==> config.mk <==
export PLATFORM = asap7
export DESIGN_NAME = jtsdram_mbank_check_flat
export DESIGN_NICKNAME = d
export VERILOG_FILES = /design/src/rtl/jtsdram_mbank_check_if.sv /design/src/rtl/jtsdram_mbank_check.sv /design/src/flat_wrapper.sv
export SDC_FILE = /design/constraint.sdc
export NUM_CORES = 1
export LEC_CHECK = 0
export BUFFER_PORTS_ARGS = -buffer_cell BUFx2_ASAP7_75t_R
export CELL_PAD_IN_SITES_DETAIL_PLACEMENT = 2
export CELL_PAD_IN_SITES_GLOBAL_PLACEMENT = 2
export CORE_ASPECT_RATIO = 0.7
export CORE_MARGIN = 2
export CORE_UTILIZATION = 32
export CORNER = TC
export CTS_BUF_LIST = BUFx16f_ASAP7_75t_R
export CTS_CLUSTER_DIAMETER = 5
export CTS_CLUSTER_SIZE = 14
export DETAILED_ROUTE_END_ITERATION = 10
export PLACE_DENSITY = 0.92
export SETUP_SLACK_MARGIN = 5.0
export SLEW_MARGIN = 20
export SYNTH_ARGS = -nofsm -noshare
export SYNTH_HDL_FRONTEND = slang
export SYNTH_SLANG_ARGS = --single-unit
==> constraint.sdc <==
# times in ps, capacitances in fF
create_clock -name clk -period 400 [get_ports clk]
set_input_delay 20 -clock clk [delete_from_list [all_inputs] [get_ports clk]]
set_output_delay 20 -clock clk [all_outputs]
set_load 0.5 [all_outputs]
==> src/rtl/jtsdram_mbank_check_if.sv <==
`timescale 1ns/1ps
`default_nettype none
// ============================================================================
//  Module   : jtsdram_mbank_check_if
//  Purpose  : Bank request/response bundle between the multi-bank checker
//             (master) and the SDRAM controller bank ports (slave).
//  Revision : 1.0  initial release
// ============================================================================
interface jtsdram_mbank_check_if #(
   parameter int BANKS = 4,
   parameter int AW    = 22,
   parameter int DW    = 16
);
   // One mask bit per byte lane, never narrower than one bit
   localparam int MW = (DW >= 8) ? DW/8 : 1;

   logic [BANKS*AW-1:0] ba_addr;
   logic [BANKS-1:0]    ba_rd;
   logic [BANKS-1:0]    ba_wr;
   logic [BANKS*DW-1:0] ba_din;
   logic [BANKS*MW-1:0] ba_din_m;
   logic [BANKS-1:0]    ba_ack;
   logic [BANKS-1:0]    ba_rdy;
   logic [DW-1:0]       data_read;

   modport master (
      output ba_addr, ba_rd, ba_wr, ba_din, ba_din_m,
      input  ba_ack, ba_rdy, data_read
   );

   modport slave (
      input  ba_addr, ba_rd, ba_wr, ba_din, ba_din_m,
      output ba_ack, ba_rdy, data_read
   );
endinterface
`default_nettype wire

==> src/rtl/jtsdram_mbank_check.sv <==
`timescale 1ns/1ps
`default_nettype none
// ============================================================================
//  Module   : jtsdram_mbank_check
//  Purpose  : Parametrised multi-bank SDRAM read/write checker. Each bank
//             optionally writes an LFSR pattern over LEN words, reads it
//             back and compares, keeping sticky fail flags and saturating
//             error counters.
//  Options  : JTSDRAM_ERRLOG_EN - capture address/expected/read data of the
//             first mismatch per bank; otherwise first_* are tied to 0.
//  Revision : 1.0  initial release
// ============================================================================
module jtsdram_mbank_check #(
   parameter int          BANKS = 4,
   parameter int          AW    = 22,
   parameter int          DW    = 16,
   parameter int          LEN   = 1024,
   parameter logic [15:0] SEED  = 16'hACE1
) (
   input  wire logic              clk,
   input  wire logic              rst,
   input  wire logic              start,
   input  wire logic              wr_mode,
   input  wire logic              hold,
   output logic                   busy,
   output logic                   done,
   output logic [BANKS-1:0]       bad,
   output logic                   bad_any,
   output logic [BANKS*8-1:0]     err_cnt,
   output logic [BANKS*AW-1:0]    first_addr,
   output logic [BANKS*DW-1:0]    first_exp,
   output logic [BANKS*DW-1:0]    first_got,
   jtsdram_mbank_check_if.master  bus
);

   typedef enum logic [2:0] {
      ST_IDLE    = 3'd0,
      ST_WR_REQ  = 3'd1,
      ST_WR_WAIT = 3'd2,
      ST_RD_REQ  = 3'd3,
      ST_RD_WAIT = 3'd4,
      ST_FIN     = 3'd5
   } state_t;

   // Last word address of a phase; the counter never wraps past it
   localparam logic [AW-1:0] c_last = AW'(LEN - 1);

   // One step of the x^16+x^14+x^13+x^11+1 Fibonacci LFSR (shift right)
   function automatic logic [15:0] f_lfsr_step(input logic [15:0] s);
      return {s[0] ^ s[2] ^ s[3] ^ s[5], s[15:1]};
   endfunction

   // Map the 16-bit LFSR state onto DW bits: truncate or replicate
   function automatic logic [DW-1:0] f_widen(input logic [15:0] s);
      logic [DW-1:0] d;
      d = '0;
      for (int k = 0; k < DW; k++) d[k] = s[k % 16];
      return d;
   endfunction

   logic             r_busy;
   logic             r_done;
   logic             r_wr_mode;
   logic             w_start_ok;
   logic             w_all_fin;
   logic [BANKS-1:0] w_fin;

   assign w_start_ok = start & ~r_busy;
   assign w_all_fin  = &w_fin;

   assign busy    = r_busy;
   assign done    = r_done;
   assign bad_any = |bad;
   assign bus.ba_din_m = '0;

   // Pass control: accept start when idle, close the pass once every bank is in FIN
   always_ff @(posedge clk) begin
      if (rst) begin
         r_busy    <= 1'b0;
         r_done    <= 1'b0;
         r_wr_mode <= 1'b0;
      end else begin
         r_done <= 1'b0;
         if (w_start_ok) begin
            r_busy    <= 1'b1;
            r_wr_mode <= wr_mode;
         end else if (r_busy && w_all_fin) begin
            r_busy <= 1'b0;
            r_done <= 1'b1;
         end
      end
   end

   for (genvar b = 0; b < BANKS; b++) begin : g_bank
      localparam logic [15:0] c_seed_raw = SEED ^ 16'(b);
      // An all-zero LFSR would lock up, so a zero seed is replaced by 1
      localparam logic [15:0] c_seed     = (c_seed_raw == 16'h0000) ? 16'h0001 : c_seed_raw;

      state_t          r_state, w_state_nx;
      logic            r_pend,  w_pend_nx;
      logic [AW-1:0]   r_addr,  w_addr_nx;
      logic [15:0]     r_lfsr,  w_lfsr_nx;
      logic            r_bad;
      logic [7:0]      r_err;
      logic            w_step;
      logic            w_wr_ph;
      logic            w_cmp;
      logic            w_mis;
      logic [DW-1:0]   w_exp;

      assign w_wr_ph = (r_state == ST_WR_REQ) || (r_state == ST_WR_WAIT);
      assign w_exp   = f_widen(r_lfsr);
      assign w_cmp   = w_step & ~w_wr_ph;
      assign w_mis   = (bus.data_read != w_exp);
      assign w_fin[b] = (r_state == ST_FIN);

      assign bus.ba_rd[b]            = (r_state == ST_RD_REQ);
      assign bus.ba_wr[b]            = (r_state == ST_WR_REQ);
      assign bus.ba_addr[b*AW +: AW] = r_addr;
      assign bus.ba_din[b*DW +: DW]  = (r_state == ST_WR_REQ) ? w_exp : '0;
      assign bad[b]                  = r_bad;
      assign err_cnt[b*8 +: 8]       = r_err;

      // Bank sequencer: one outstanding access, REQ only issued while hold is low
      always_comb begin
         w_state_nx = r_state;
         w_pend_nx  = r_pend;
         w_addr_nx  = r_addr;
         w_lfsr_nx  = r_lfsr;
         w_step     = 1'b0;
         case (r_state)
            ST_IDLE: begin
               if (r_busy && !hold) w_state_nx = r_wr_mode ? ST_WR_REQ : ST_RD_REQ;
            end
            ST_WR_REQ, ST_RD_REQ: begin
               if (bus.ba_ack[b]) begin
                  if (bus.ba_rdy[b]) begin
                     w_step = 1'b1;
                  end else begin
                     w_state_nx = (r_state == ST_WR_REQ) ? ST_WR_WAIT : ST_RD_WAIT;
                     w_pend_nx  = 1'b1;
                  end
               end
            end
            ST_WR_WAIT, ST_RD_WAIT: begin
               // Without a pending access the wait state just parks until hold drops
               if (r_pend) begin
                  if (bus.ba_rdy[b]) w_step = 1'b1;
               end else if (!hold) begin
                  w_state_nx = (r_state == ST_WR_WAIT) ? ST_WR_REQ : ST_RD_REQ;
               end
            end
            ST_FIN: begin
               if (r_busy && w_all_fin) w_state_nx = ST_IDLE;
            end
            default: w_state_nx = ST_IDLE;
         endcase

         if (w_step) begin
            w_pend_nx = 1'b0;
            if (r_addr == c_last) begin
               // Phase complete: restart address and pattern for the next phase
               w_addr_nx = '0;
               w_lfsr_nx = c_seed;
               if (w_wr_ph) w_state_nx = hold ? ST_RD_WAIT : ST_RD_REQ;
               else         w_state_nx = ST_FIN;
            end else begin
               w_addr_nx = r_addr + 1'b1;
               w_lfsr_nx = f_lfsr_step(r_lfsr);
               if (w_wr_ph) w_state_nx = hold ? ST_WR_WAIT : ST_WR_REQ;
               else         w_state_nx = hold ? ST_RD_WAIT : ST_RD_REQ;
            end
         end
      end

      // Bank state, pattern generator and mismatch statistics
      always_ff @(posedge clk) begin
         if (rst) begin
            r_state <= ST_IDLE;
            r_pend  <= 1'b0;
            r_addr  <= '0;
            r_lfsr  <= c_seed;
            r_bad   <= 1'b0;
            r_err   <= 8'd0;
         end else if (w_start_ok) begin
            r_state <= ST_IDLE;
            r_pend  <= 1'b0;
            r_addr  <= '0;
            r_lfsr  <= c_seed;
            r_bad   <= 1'b0;
            r_err   <= 8'd0;
         end else begin
            r_state <= w_state_nx;
            r_pend  <= w_pend_nx;
            r_addr  <= w_addr_nx;
            r_lfsr  <= w_lfsr_nx;
            if (w_cmp && w_mis) begin
               r_bad <= 1'b1;
               if (r_err != 8'hFF) r_err <= r_err + 8'd1;
            end
         end
      end

`ifdef JTSDRAM_ERRLOG_EN
      logic [AW-1:0] r_faddr;
      logic [DW-1:0] r_fexp;
      logic [DW-1:0] r_fgot;

      // Capture only the first mismatch of the pass; r_bad still low marks it
      always_ff @(posedge clk) begin
         if (rst || w_start_ok) begin
            r_faddr <= '0;
            r_fexp  <= '0;
            r_fgot  <= '0;
         end else if (w_cmp && w_mis && !r_bad) begin
            r_faddr <= r_addr;
            r_fexp  <= w_exp;
            r_fgot  <= bus.data_read;
         end
      end

      assign first_addr[b*AW +: AW] = r_faddr;
      assign first_exp[b*DW +: DW]  = r_fexp;
      assign first_got[b*DW +: DW]  = r_fgot;
`else
      assign first_addr[b*AW +: AW] = '0;
      assign first_exp[b*DW +: DW]  = '0;
      assign first_got[b*DW +: DW]  = '0;
`endif
   end

endmodule
`default_nettype wire

==> src/flat_wrapper.sv <==
// flat-port wrapper written by rule: the top's interface ports become plain ports
module jtsdram_mbank_check_flat 
#(
   parameter int          BANKS = 4,
   parameter int          AW    = 22,
   parameter int          DW    = 16,
   parameter int          LEN   = 1024,
   parameter logic [15:0] SEED  = 16'hACE1
)
  (clk, rst, start, wr_mode, hold, busy, done, bad, bad_any, err_cnt, first_addr, first_exp, first_got, bus_ba_addr, bus_ba_rd, bus_ba_wr, bus_ba_din, bus_ba_din_m, bus_ba_ack, bus_ba_rdy, bus_data_read);
  jtsdram_mbank_check_if #(.BANKS(BANKS), .AW(AW), .DW(DW)) bus_i ();
  input  wire logic clk;
  input  wire logic rst;
  input  wire logic start;
  input  wire logic wr_mode;
  input  wire logic hold;
  output logic busy;
  output logic done;
  output logic [BANKS-1:0] bad;
  output logic bad_any;
  output logic [BANKS*8-1:0] err_cnt;
  output logic [BANKS*AW-1:0] first_addr;
  output logic [BANKS*DW-1:0] first_exp;
  output logic [BANKS*DW-1:0] first_got;
  output wire logic [$bits(bus_i.ba_addr)-1:0] bus_ba_addr;
  output wire logic [$bits(bus_i.ba_rd)-1:0] bus_ba_rd;
  output wire logic [$bits(bus_i.ba_wr)-1:0] bus_ba_wr;
  output wire logic [$bits(bus_i.ba_din)-1:0] bus_ba_din;
  output wire logic [$bits(bus_i.ba_din_m)-1:0] bus_ba_din_m;
  input wire logic [$bits(bus_i.ba_ack)-1:0] bus_ba_ack;
  input wire logic [$bits(bus_i.ba_rdy)-1:0] bus_ba_rdy;
  input wire logic [$bits(bus_i.data_read)-1:0] bus_data_read;
  assign bus_ba_addr = bus_i.ba_addr;
  assign bus_ba_rd = bus_i.ba_rd;
  assign bus_ba_wr = bus_i.ba_wr;
  assign bus_ba_din = bus_i.ba_din;
  assign bus_ba_din_m = bus_i.ba_din_m;
  assign bus_i.ba_ack = bus_ba_ack;
  assign bus_i.ba_rdy = bus_ba_rdy;
  assign bus_i.data_read = bus_data_read;
  jtsdram_mbank_check #(.BANKS(BANKS), .AW(AW), .DW(DW), .LEN(LEN), .SEED(SEED)) u_core (.clk(clk), .rst(rst), .start(start), .wr_mode(wr_mode), .hold(hold), .busy(busy), .done(done), .bad(bad), .bad_any(bad_any), .err_cnt(err_cnt), .first_addr(first_addr), .first_exp(first_exp), .first_got(first_got), .bus(bus_i));
endmodule
[Word-level counts from Yosys, hierarchy flattened]
Index checks and enable logic that the tools add are counted.
Cells by class
  add/sub/neg operators: 8
  equality and inequality tests: 56
  muxes and demuxes: 80
  bitwise gates (word level): 26
  reduce and logical (&&, ||, !) cells: 43
Operators by type and width (number)
  2-to-1 mux 16 bit: 8
  2-to-1 mux 3 bit: 39
  adder 22 x 1 -> 22 bit (second input constant): 4
  == test 22 x 10 -> 1 bit (second input constant): 4
  2-to-1 mux 22 bit: 4
  inequality test 16 bit: 4
  one-hot mux 3 bit (4 select lines): 4
  inequality test 3 x 2 -> 1 bit (second input constant): 12
  adder 8 x 1 -> 8 bit (second input constant): 4
  inequality test 8 bit (second input constant): 4
  == test 3 x 2 -> 1 bit (second input constant): 8
  == test 3 bit (second input constant): 8
  inequality test 3 bit (second input constant): 8
  AND reduction 6 bit: 4
  OR reduction 2 bit: 9
  2-to-1 mux 1 bit: 15
  == test 3 x 1 -> 1 bit (second input constant): 4
  logical NOT 3 bit: 4
  2-to-1 mux 2 bit: 6
  inequality test 3 x 1 -> 1 bit (second input constant): 4
  AND reduction 3 bit: 4
  OR reduction 3 bit: 4
  XOR 1 bit: 12
  inverter 1 bit: 9
  9 further kinds: 27
Word-level totals
  register bits after elaboration: 207
  output and inout bits: 423
  word-level logic and storage cells: 240

[Logic depth before layout (Yosys ltp)]
Gate-level depths: netlist of the first run.
  word-level depth: 6
  mapped depth: 9
  gate-level depth less buffers: 6

[Worst setup path before layout of the first run]
Ideal clock, no wire load.
  kind: reg2reg
  start: register u_core.g_bank[3].r_state[1]
  end: register u_core.g_bank[3].r_addr[21]
  arrival time: 321.3 ps
  setup slack: 58.1 ps
  cell stages (with the launch flop): 9
  buffers on the path: 2
  period minus slack after synthesis: 341.9 ps
  path through: DFFHQNx1 > BUFx6f > XNOR2x1 > OR4x1 > AO21x1 > OR5x1 > BUFx6f > OR4x1 > NAND2x1
Between the ends
  cells in the longest elaborated chain, start to end: 3
  elaborated cells between the ends (all ways): 7
  those cells by class: eq/ne: 4; mux: 1; reduce/logical: 2
RTL lines
  start: declaration: RTL line jtsdram_mbank_check.sv:99  | state_t r_state, w_state_nx;
  start signal: assignment: RTL line jtsdram_mbank_check.sv:193  | r_state <= w_state_nx;
  == test 3 bit, or another cell as far along: RTL line jtsdram_mbank_check.sv:131  | case (r_state)
  OR reduction 2 bit: RTL line jtsdram_mbank_check.sv:131
  one-hot mux 1 bit (2 select lines) (*): RTL line jtsdram_mbank_check.sv:131
  end signal: assignment: RTL line jtsdram_mbank_check.sv:195  | r_addr <= w_addr_nx;
  end: declaration: RTL line jtsdram_mbank_check.sv:101  | logic [AW-1:0] r_addr, w_addr_nx;
Every way passes the cells marked *; elsewhere a longest branch is shown, timed or not.
A chain may end at the register's enable or synchronous reset.

[Worst setup path in the final report of the first run]
  start: register u_core.g_bank[3].r_state[2]
  end: register u_core.g_bank[3].r_addr[10]
Same word-level chain as after synthesis.

==> metrics.md, run 1 <==
| Metric | Value |
|---|---|
| Post-synthesis register bit count | 207 |
| GRT Overall Usage | 8.545% |
| CP arrival | 439 ps |
| Hold Startpoint | bus_ba_rdy[2] |
| Sink Count | 207 |
| CTS tree | built |
| Period utilization | 92.99% |
| I/O pin cnt | 452 |
| VDD IR max | 3.868 mV |
| Clock Pin Slew Worst Setup and Hold Paths | 11 ps |
| Status | complete, no violations |
| Post-route minimum period | 372.0 ps |
| CP endpoint kind | flop |
| Worst Tran Pin Value | 131.7 ps |
| RSZ-0062 raised after global routing | no |
| CP required | 467 ps |
| Netlist area before placement | 191.0 sq um |
| Cell taking the most area after synthesis | DFFHQNx1 |
| Clock tree buffer depth | 3 |
| Clk pwr share | 48.4% |
| Sequential-to-total area share from yosys stat | 31.61% |
| Final hold violations | 0 |
| Wire length per cell | 2.914 microns |
| Hold Path Class | input pin to flop |
| Post-synthesis simple-gate area fraction | 26.55% |
| Largest family of logic cells by synthesized area | simple AND/OR/NAND/NOR gates |
| Final Skew | 8.102 ps |
| Via count | 14560 |
| Routed wl M3 | 2685 microns |
| Compound-cell area share of the yosys netlist | 15.71% |
| HPWL Detailed | 4743 microns |
| Worst R2R Start | u_core.g_bank[3].r_state[2] |
| Max transition margin | 58.84% |
| Setup ws final | 28.05 ps |
| Cell variety after synth | 38 |
| Remaining antenna violation count after routing | 0 |
| Row cnt | 75 |
| Die width | 33.20 microns |
| Post-CTS setup buffers | 0 |
| Net Sw Frac | 29.62% |
| Yosys warns | 1 |
| CTS root buffer | BUFx16f |
| Port bufs | 227 |
| Fmax | 2.689 GHz |
| P per Cell Area | 10320 nW/um^2 |
| Initial DRC Count | 319 |
| Crit path launch type | flop |
| Critical path origin | u_core.g_bank[3].r_state[2] |
| Pin count of the biggest net entering global routing | 37 |
| Syn_area_per_cell | 0.1184 sq um |
| Die Y | 24.44 microns |
| WL final | 6003 microns |
| Setup TNS | 0 ps |
| Commonest non-fill, non-tap cell in the layout | BUFx2 |
| N_diodes | 0 |
| Post-synthesis xor/xnor area fraction | 10.17% |
| Vias in the first global route | 14460 |
| Die ar. | 811.4 sq um |
| First-pass GRT wire length | 8781 microns |
| Static Leakage | 209.5 nW |
| Routability cong. | 0.5817 |
| CP max FO | 19 |
| Share of cells above drive strength 1 | 32.80% |
| NumNets Final | 1874 |
| Int Power | 0.001604 W |
| Post-Synthesis Cells | 1613 |
| Crit path kind | flop to flop |
| CTS H-tree depth | 2 |
| Synth top area share | 31.61% |
| Clock buffer count from CTS | 36 |
| DR vias/cell | 7.070 |
| Top post-synthesis cells by area | DFFHQNx1 32%, BUFx2 11%, XNOR2x2 5.4% |
| Pre-antenna DRT Iters | 4 |
| Seq pwr share | 30.2% |
| Max-cap violations | 0 |
| Core ar. | 589.4 sq um |
| Final setup viols | 0 |
| DRC Markers | 0 |
| P_sw | 0.0006752 W |
| Commonest non-fill, non-tap cells in the layout | 242 x BUFx2, 224 x TIELOx1, 207 x DFFHQNx1 |
| Starting Density | 32.40% |
| Adder-cell share of the synthesized area | 0.2748% |
| Syn-to-layout area delta | 15.60% |
| Total grt overflow | 0 |
| Placement Setup Slack | 34.13 ps |
| Combinational share of power | 21.4% |
| Layout fillers | 3554 |
| Wire length on M4 | 616 microns |
| M2 wire length | 2292 microns |
| Slew Limit Fails | 0 |
| Latest clock arrival within the worst-skew pair | 76 ps |
[final cells by class]
class	count	area (sq um)	area share [%]
clock buffer	41	13.15	5.957
clock inverter	24	3.106	1.407
sequential	207	60.36	27.34
timing repair buffer	273	20.53	9.299
inverter	175	7.655	3.467
tie	224	9.798	4.438
multi-input combinational	928	100.7	45.61
tap	188	5.482	2.483
[sequential cells by signal, summed over array words and instances (netlist names)]
| signal | flops |
|---|---|
| u_core.busy | 1 |
| u_core.g_bank.r_bad | 4 |
| u_core.r_wr_mode | 1 |
| u_core.g_bank.r_pend | 4 |
| u_core.g_bank.r_err | 32 |
| u_core.g_bank.r_state | 12 |
| u_core.done | 1 |
| u_core.g_bank.r_addr | 88 |
| u_core.g_bank.r_lfsr | 64 |
[synthesized netlist by cell type]
cell type / number
BUFx2: 297
DFFHQNx1: 207
INVx1: 175
NAND2x1: 95
NOR2x1: 92
OR3x1: 82
AND3x1: 80
XNOR2x2: 64
AO21x1: 62
AND2x2: 61
XOR2x2: 56
OR4x1: 54
OAI21x1: 49
OA211x2: 39
AND4x1: 28
OA21x2: 26
OR5x1: 25
OAI22x1: 22
OR2x2: 18
AOI21x1: 14
AO22x1: 11
AO32x1: 7
AOI211x1: 7
AND5x1: 6
NOR3x1: 5
AO221x1: 4
AO31x2: 4
MAJx2: 4
BUFx6f: 3
NAND3x1: 3
OA31x2: 3
AO211x2: 2
AOI221x1: 2
BUFx3: 2
AO33x2: 1
AOI22x1: 1
TIELOx1: 1
XNOR2x1: 1
[through the flow]
stage	area (sq um)	hold slack, ps	utilization [%]	instances	power [W]
after floorplan	200.7	33.42	-	1836	0.001107
after global placement	203.4	54.50	34.51	1980	0.001174
after detailed placement	203.4	55.26	34.51	1980	0.001184
after CTS	220.8	0.5932	37.46	2060	0.002286
after global routing	220.8	3.413	37.46	2060	0.002345
final	220.8	5.166	37.46	2060	0.002279
[worst max-delay path, stage by stage, from the launching register on]
cell,delay [ps]
DFFHQNx1,81
XNOR2x1,35
OR4x1,52
AND2x2,53
OR3x1,51
OR5x1,50
OA211x2,39
[final timing paths]
kind,endpoint,slack (ps),cells past startpoint
worst max-delay path,u_core.g_bank[3].r_addr[10],28,6
worst min-delay path,u_core.g_bank[2].r_state[0],5,4
worst max register to register,u_core.g_bank[3].r_addr[10],28,6
worst min register to register,u_core.g_bank[2].r_addr[5],57,1
[cells by family after synthesis]
group	Yosys count
AO/OA/AOI/OAI	254
buffers and inverters	477
other	1
AND/OR/NAND/NOR	549
XOR/XNOR	121
adder cells (fa/ha/maj)	4
flip-flops	207
[timing repair]
action / 4_1_cts / 5_1_grt
hold buffers: 15 / 0
endpoints found under the hold margin: 8 / 0
resized for setup: 1 / 0
setup endpoints to repair: 4 / 0
[layer usage]
| metal | up-vias | global-route usage (%) | share of wire (%) |
|---|---|---|---|
| M2 | 7831 | 18.35 | 38 |
| M3 | 915 | 16.78 | 45 |
| M4 | 390 | 3.989 | 10 |
| M7 | - | 0 | 0 |
| M1 | 5428 | - | - |
| M5 | 0 | 2.627 | 6.8 |
| M6 | 0 | 0 | 0 |
[power by group through the flow]
stage / clock [W] / combinational [W] / sequential [W]
after floorplan: 0 / 0.000416 / 0.000691
after global placement: 0 / 0.000473 / 0.000701
after detailed placement: 0 / 0.000482 / 0.000702
after CTS: 0.00111 / 0.000487 / 0.000689
after global routing: 0.00114 / 0.000516 / 0.000690
final: 0.00110 / 0.000489 / 0.000688
Note: power is estimated with default switching activity, not from simulation.
==> run 2: changes to the inputs <==
CORE_ASPECT_RATIO = 2   (was 0.7)
==> metrics.md, run 2 (synthesis gave the netlist of run 1 again) <==
| Metric | Value |
|---|---|
| Status | complete, no violations |
| Setup slack, reg-to-reg | 33 ps |
| Core ar. | 588.8 sq um |
| Routability cong. | 0.5639 |
| First-pass GRT wire length | 8881 microns |
| NumNets Final | 1865 |
| Clock buffer count from CTS | 24 |
| GRT Overall Usage | 8.618% |
| Fmax | 2.722 GHz |
| Hold Path Class | input pin to flop |
| Commonest non-fill, non-tap cells in the layout | 242 x BUFx2, 224 x TIELOx1, 207 x DFFHQNx1 |
| WL final | 6134 microns |
| Total grt overflow | 0 |
| DRC Markers | 0 |
| M2 wire length | 1953 microns |
| HPWL Detailed | 5039 microns |
| Vias in the first global route | 14490 |
| Slew Limit Fails | 0 |
| Post-DP Area | 205.5 sq um |
| CP required | 460 ps |
| Setup TNS | 0 ps |
| Via count | 14200 |
| Die Y | 38.55 microns |
| Routed wl M3 | 3112 microns |
| Final hold violations | 0 |
| Hold depth | 5 |
| Clock Pin Slew Worst Setup and Hold Paths | 11 ps |
| CTS tree | built |
| Top reg by flops | u_core.g_bank.r_addr |
| CTS root buffer | BUFx16f |
| Die width | 21.27 microns |
| Sink Count | 207 |
| Commonest non-fill, non-tap cell in the layout | BUFx2 |
| Latest clock arrival within the worst-skew pair | 78 ps |
| Crit path kind | flop to flop |
| Max-cap violations | 0 |
| Period utilization | 91.83% |
| Pre-antenna DRT Iters | 4 |
| Post-route cell area | 217.3 sq um |
| Static Leakage | 201.6 nW |
| Remaining antenna violation count after routing | 0 |
| Final Skew | 10.14 ps |
| DR vias/cell | 6.740 |
| Post-route minimum period | 367.3 ps |
| Max reg flops | 88 |
| Max transition margin | 58.03% |
| VDD IR max | 4.736 mV |
| RSZ-0062 raised after global routing | no |
| Share of cells above drive strength 1 | 32.24% |
| Clock tree buffer depth | 3 |
| Starting Density | 32.43% |
| Final setup viols | 0 |
| CP arrival | 428 ps |
| Port bufs | 227 |
| Worst Tran Pin Value | 134.3 ps |
| Initial DRC Count | 307 |
| Pin count of the biggest net entering global routing | 52 |
| CTS H-tree depth | 1 |
| CP max FO | 13 |
| Largest registers | u_core.g_bank.r_addr: 88 flops, u_core.g_bank.r_lfsr: 64 flops, u_core.g_bank.r_err: 32 flops |
| I/O pin cnt | 452 |
| Die ar. | 820.1 sq um |
| Row cnt | 127 |
| Post-CTS setup buffers | 0 |
| CP endpoint kind | flop |
| Syn-to-layout area delta | 13.76% |
| Wire length per cell | 2.913 microns |
| N_diodes | 0 |
| Layout fillers | 3493 |
| Crit path launch type | flop |
| P per Cell Area | 8973 nW/um^2 |
| Wire length on M4 | 813 microns |
| Cell depth of the worst flop-to-flop path | 6 |
==> run 2: cell count changes in the layout (fill, tap and decap cells not counted), moves of 2 or more <==
cell / change
BUFx3: +4
INVx2: -3
INVx6: -2
BUFx16f: -15
INVx1: -3
==> run 2: report_power, final <==
group,total (W),internal (W),switching [W]
clock network,0.000770,0.000464,0.000306
logic,0.000496,0.000220,0.000276
registers,0.000684,0.000655,0.0000288
total,0.00195,0.00134,0.000610
==> run 2: cell type report <==
cell class              count  area (sq um)  share of cell area (%)
multi-input cells         928         100.7                   46.35
flip-flops and latches    207         60.36                   27.78
repair buffers            276         20.73                   9.543
tie cells                 224         9.798                   4.510
clock buffers              26         8.340                   3.839
inverters                 175         7.655                   3.523
well taps                 254         7.407                   3.409
clock inverters            16         2.274                   1.047
==> run 2: path summary, 6_finish.rpt <==
check / end / from
max: u_core.g_bank[3].r_addr[21] / u_core.g_bank[3].r_state[0]
min reg2reg: u_core.g_bank[1].r_bad / u_core.g_bank[1].r_bad
max reg2reg: u_core.g_bank[3].r_addr[21] / u_core.g_bank[3].r_state[0]
min: u_core.g_bank[1].r_state[2] / bus_ba_ack[1]
==> run 2: stage by stage <==
step	power, W	instances	hold WS (ps)	worst slack, ps	utilization (%)
floorplan	0.001107	1836	33.42	58.15	-
global placement	0.001181	2049	56.62	37.40	34.90
detailed placement	0.001192	2049	57.03	29.28	34.90
CTS	0.001960	2106	1.001	33.39	36.90
global route	0.002008	2106	8.099	22.98	36.90
finish	0.001949	2106	7.767	32.67	36.90
==> run 2: critical path, cell delays in order, from the launching register on <==
cell      delay (ps)
DFFHQNx1          74
INVx1             29
OR4x1             52
AO21x1            38
OR5x1             92
OR4x1             53
NAND2x1           12
==> run 2: what timing repair did <==
action / CTS / global route
hold endpoints to repair: 7 / 0
resized for setup: 2 / 0
setup endpoints to repair: 13 / 0
hold buffers: 15 / 0
==> run 2: layer usage <==
layer / vias to the layer above / share of wire (%) / global-route usage [%]
M2: 7728 / 32 / 14.50
M7: - / 0 / 0
M6: 0 / 0 / 0
M4: 175 / 13 / 5.420
M3: 894 / 51 / 19.30
M1: 5398 / - / -
M5: 0 / 4.1 / 2.506
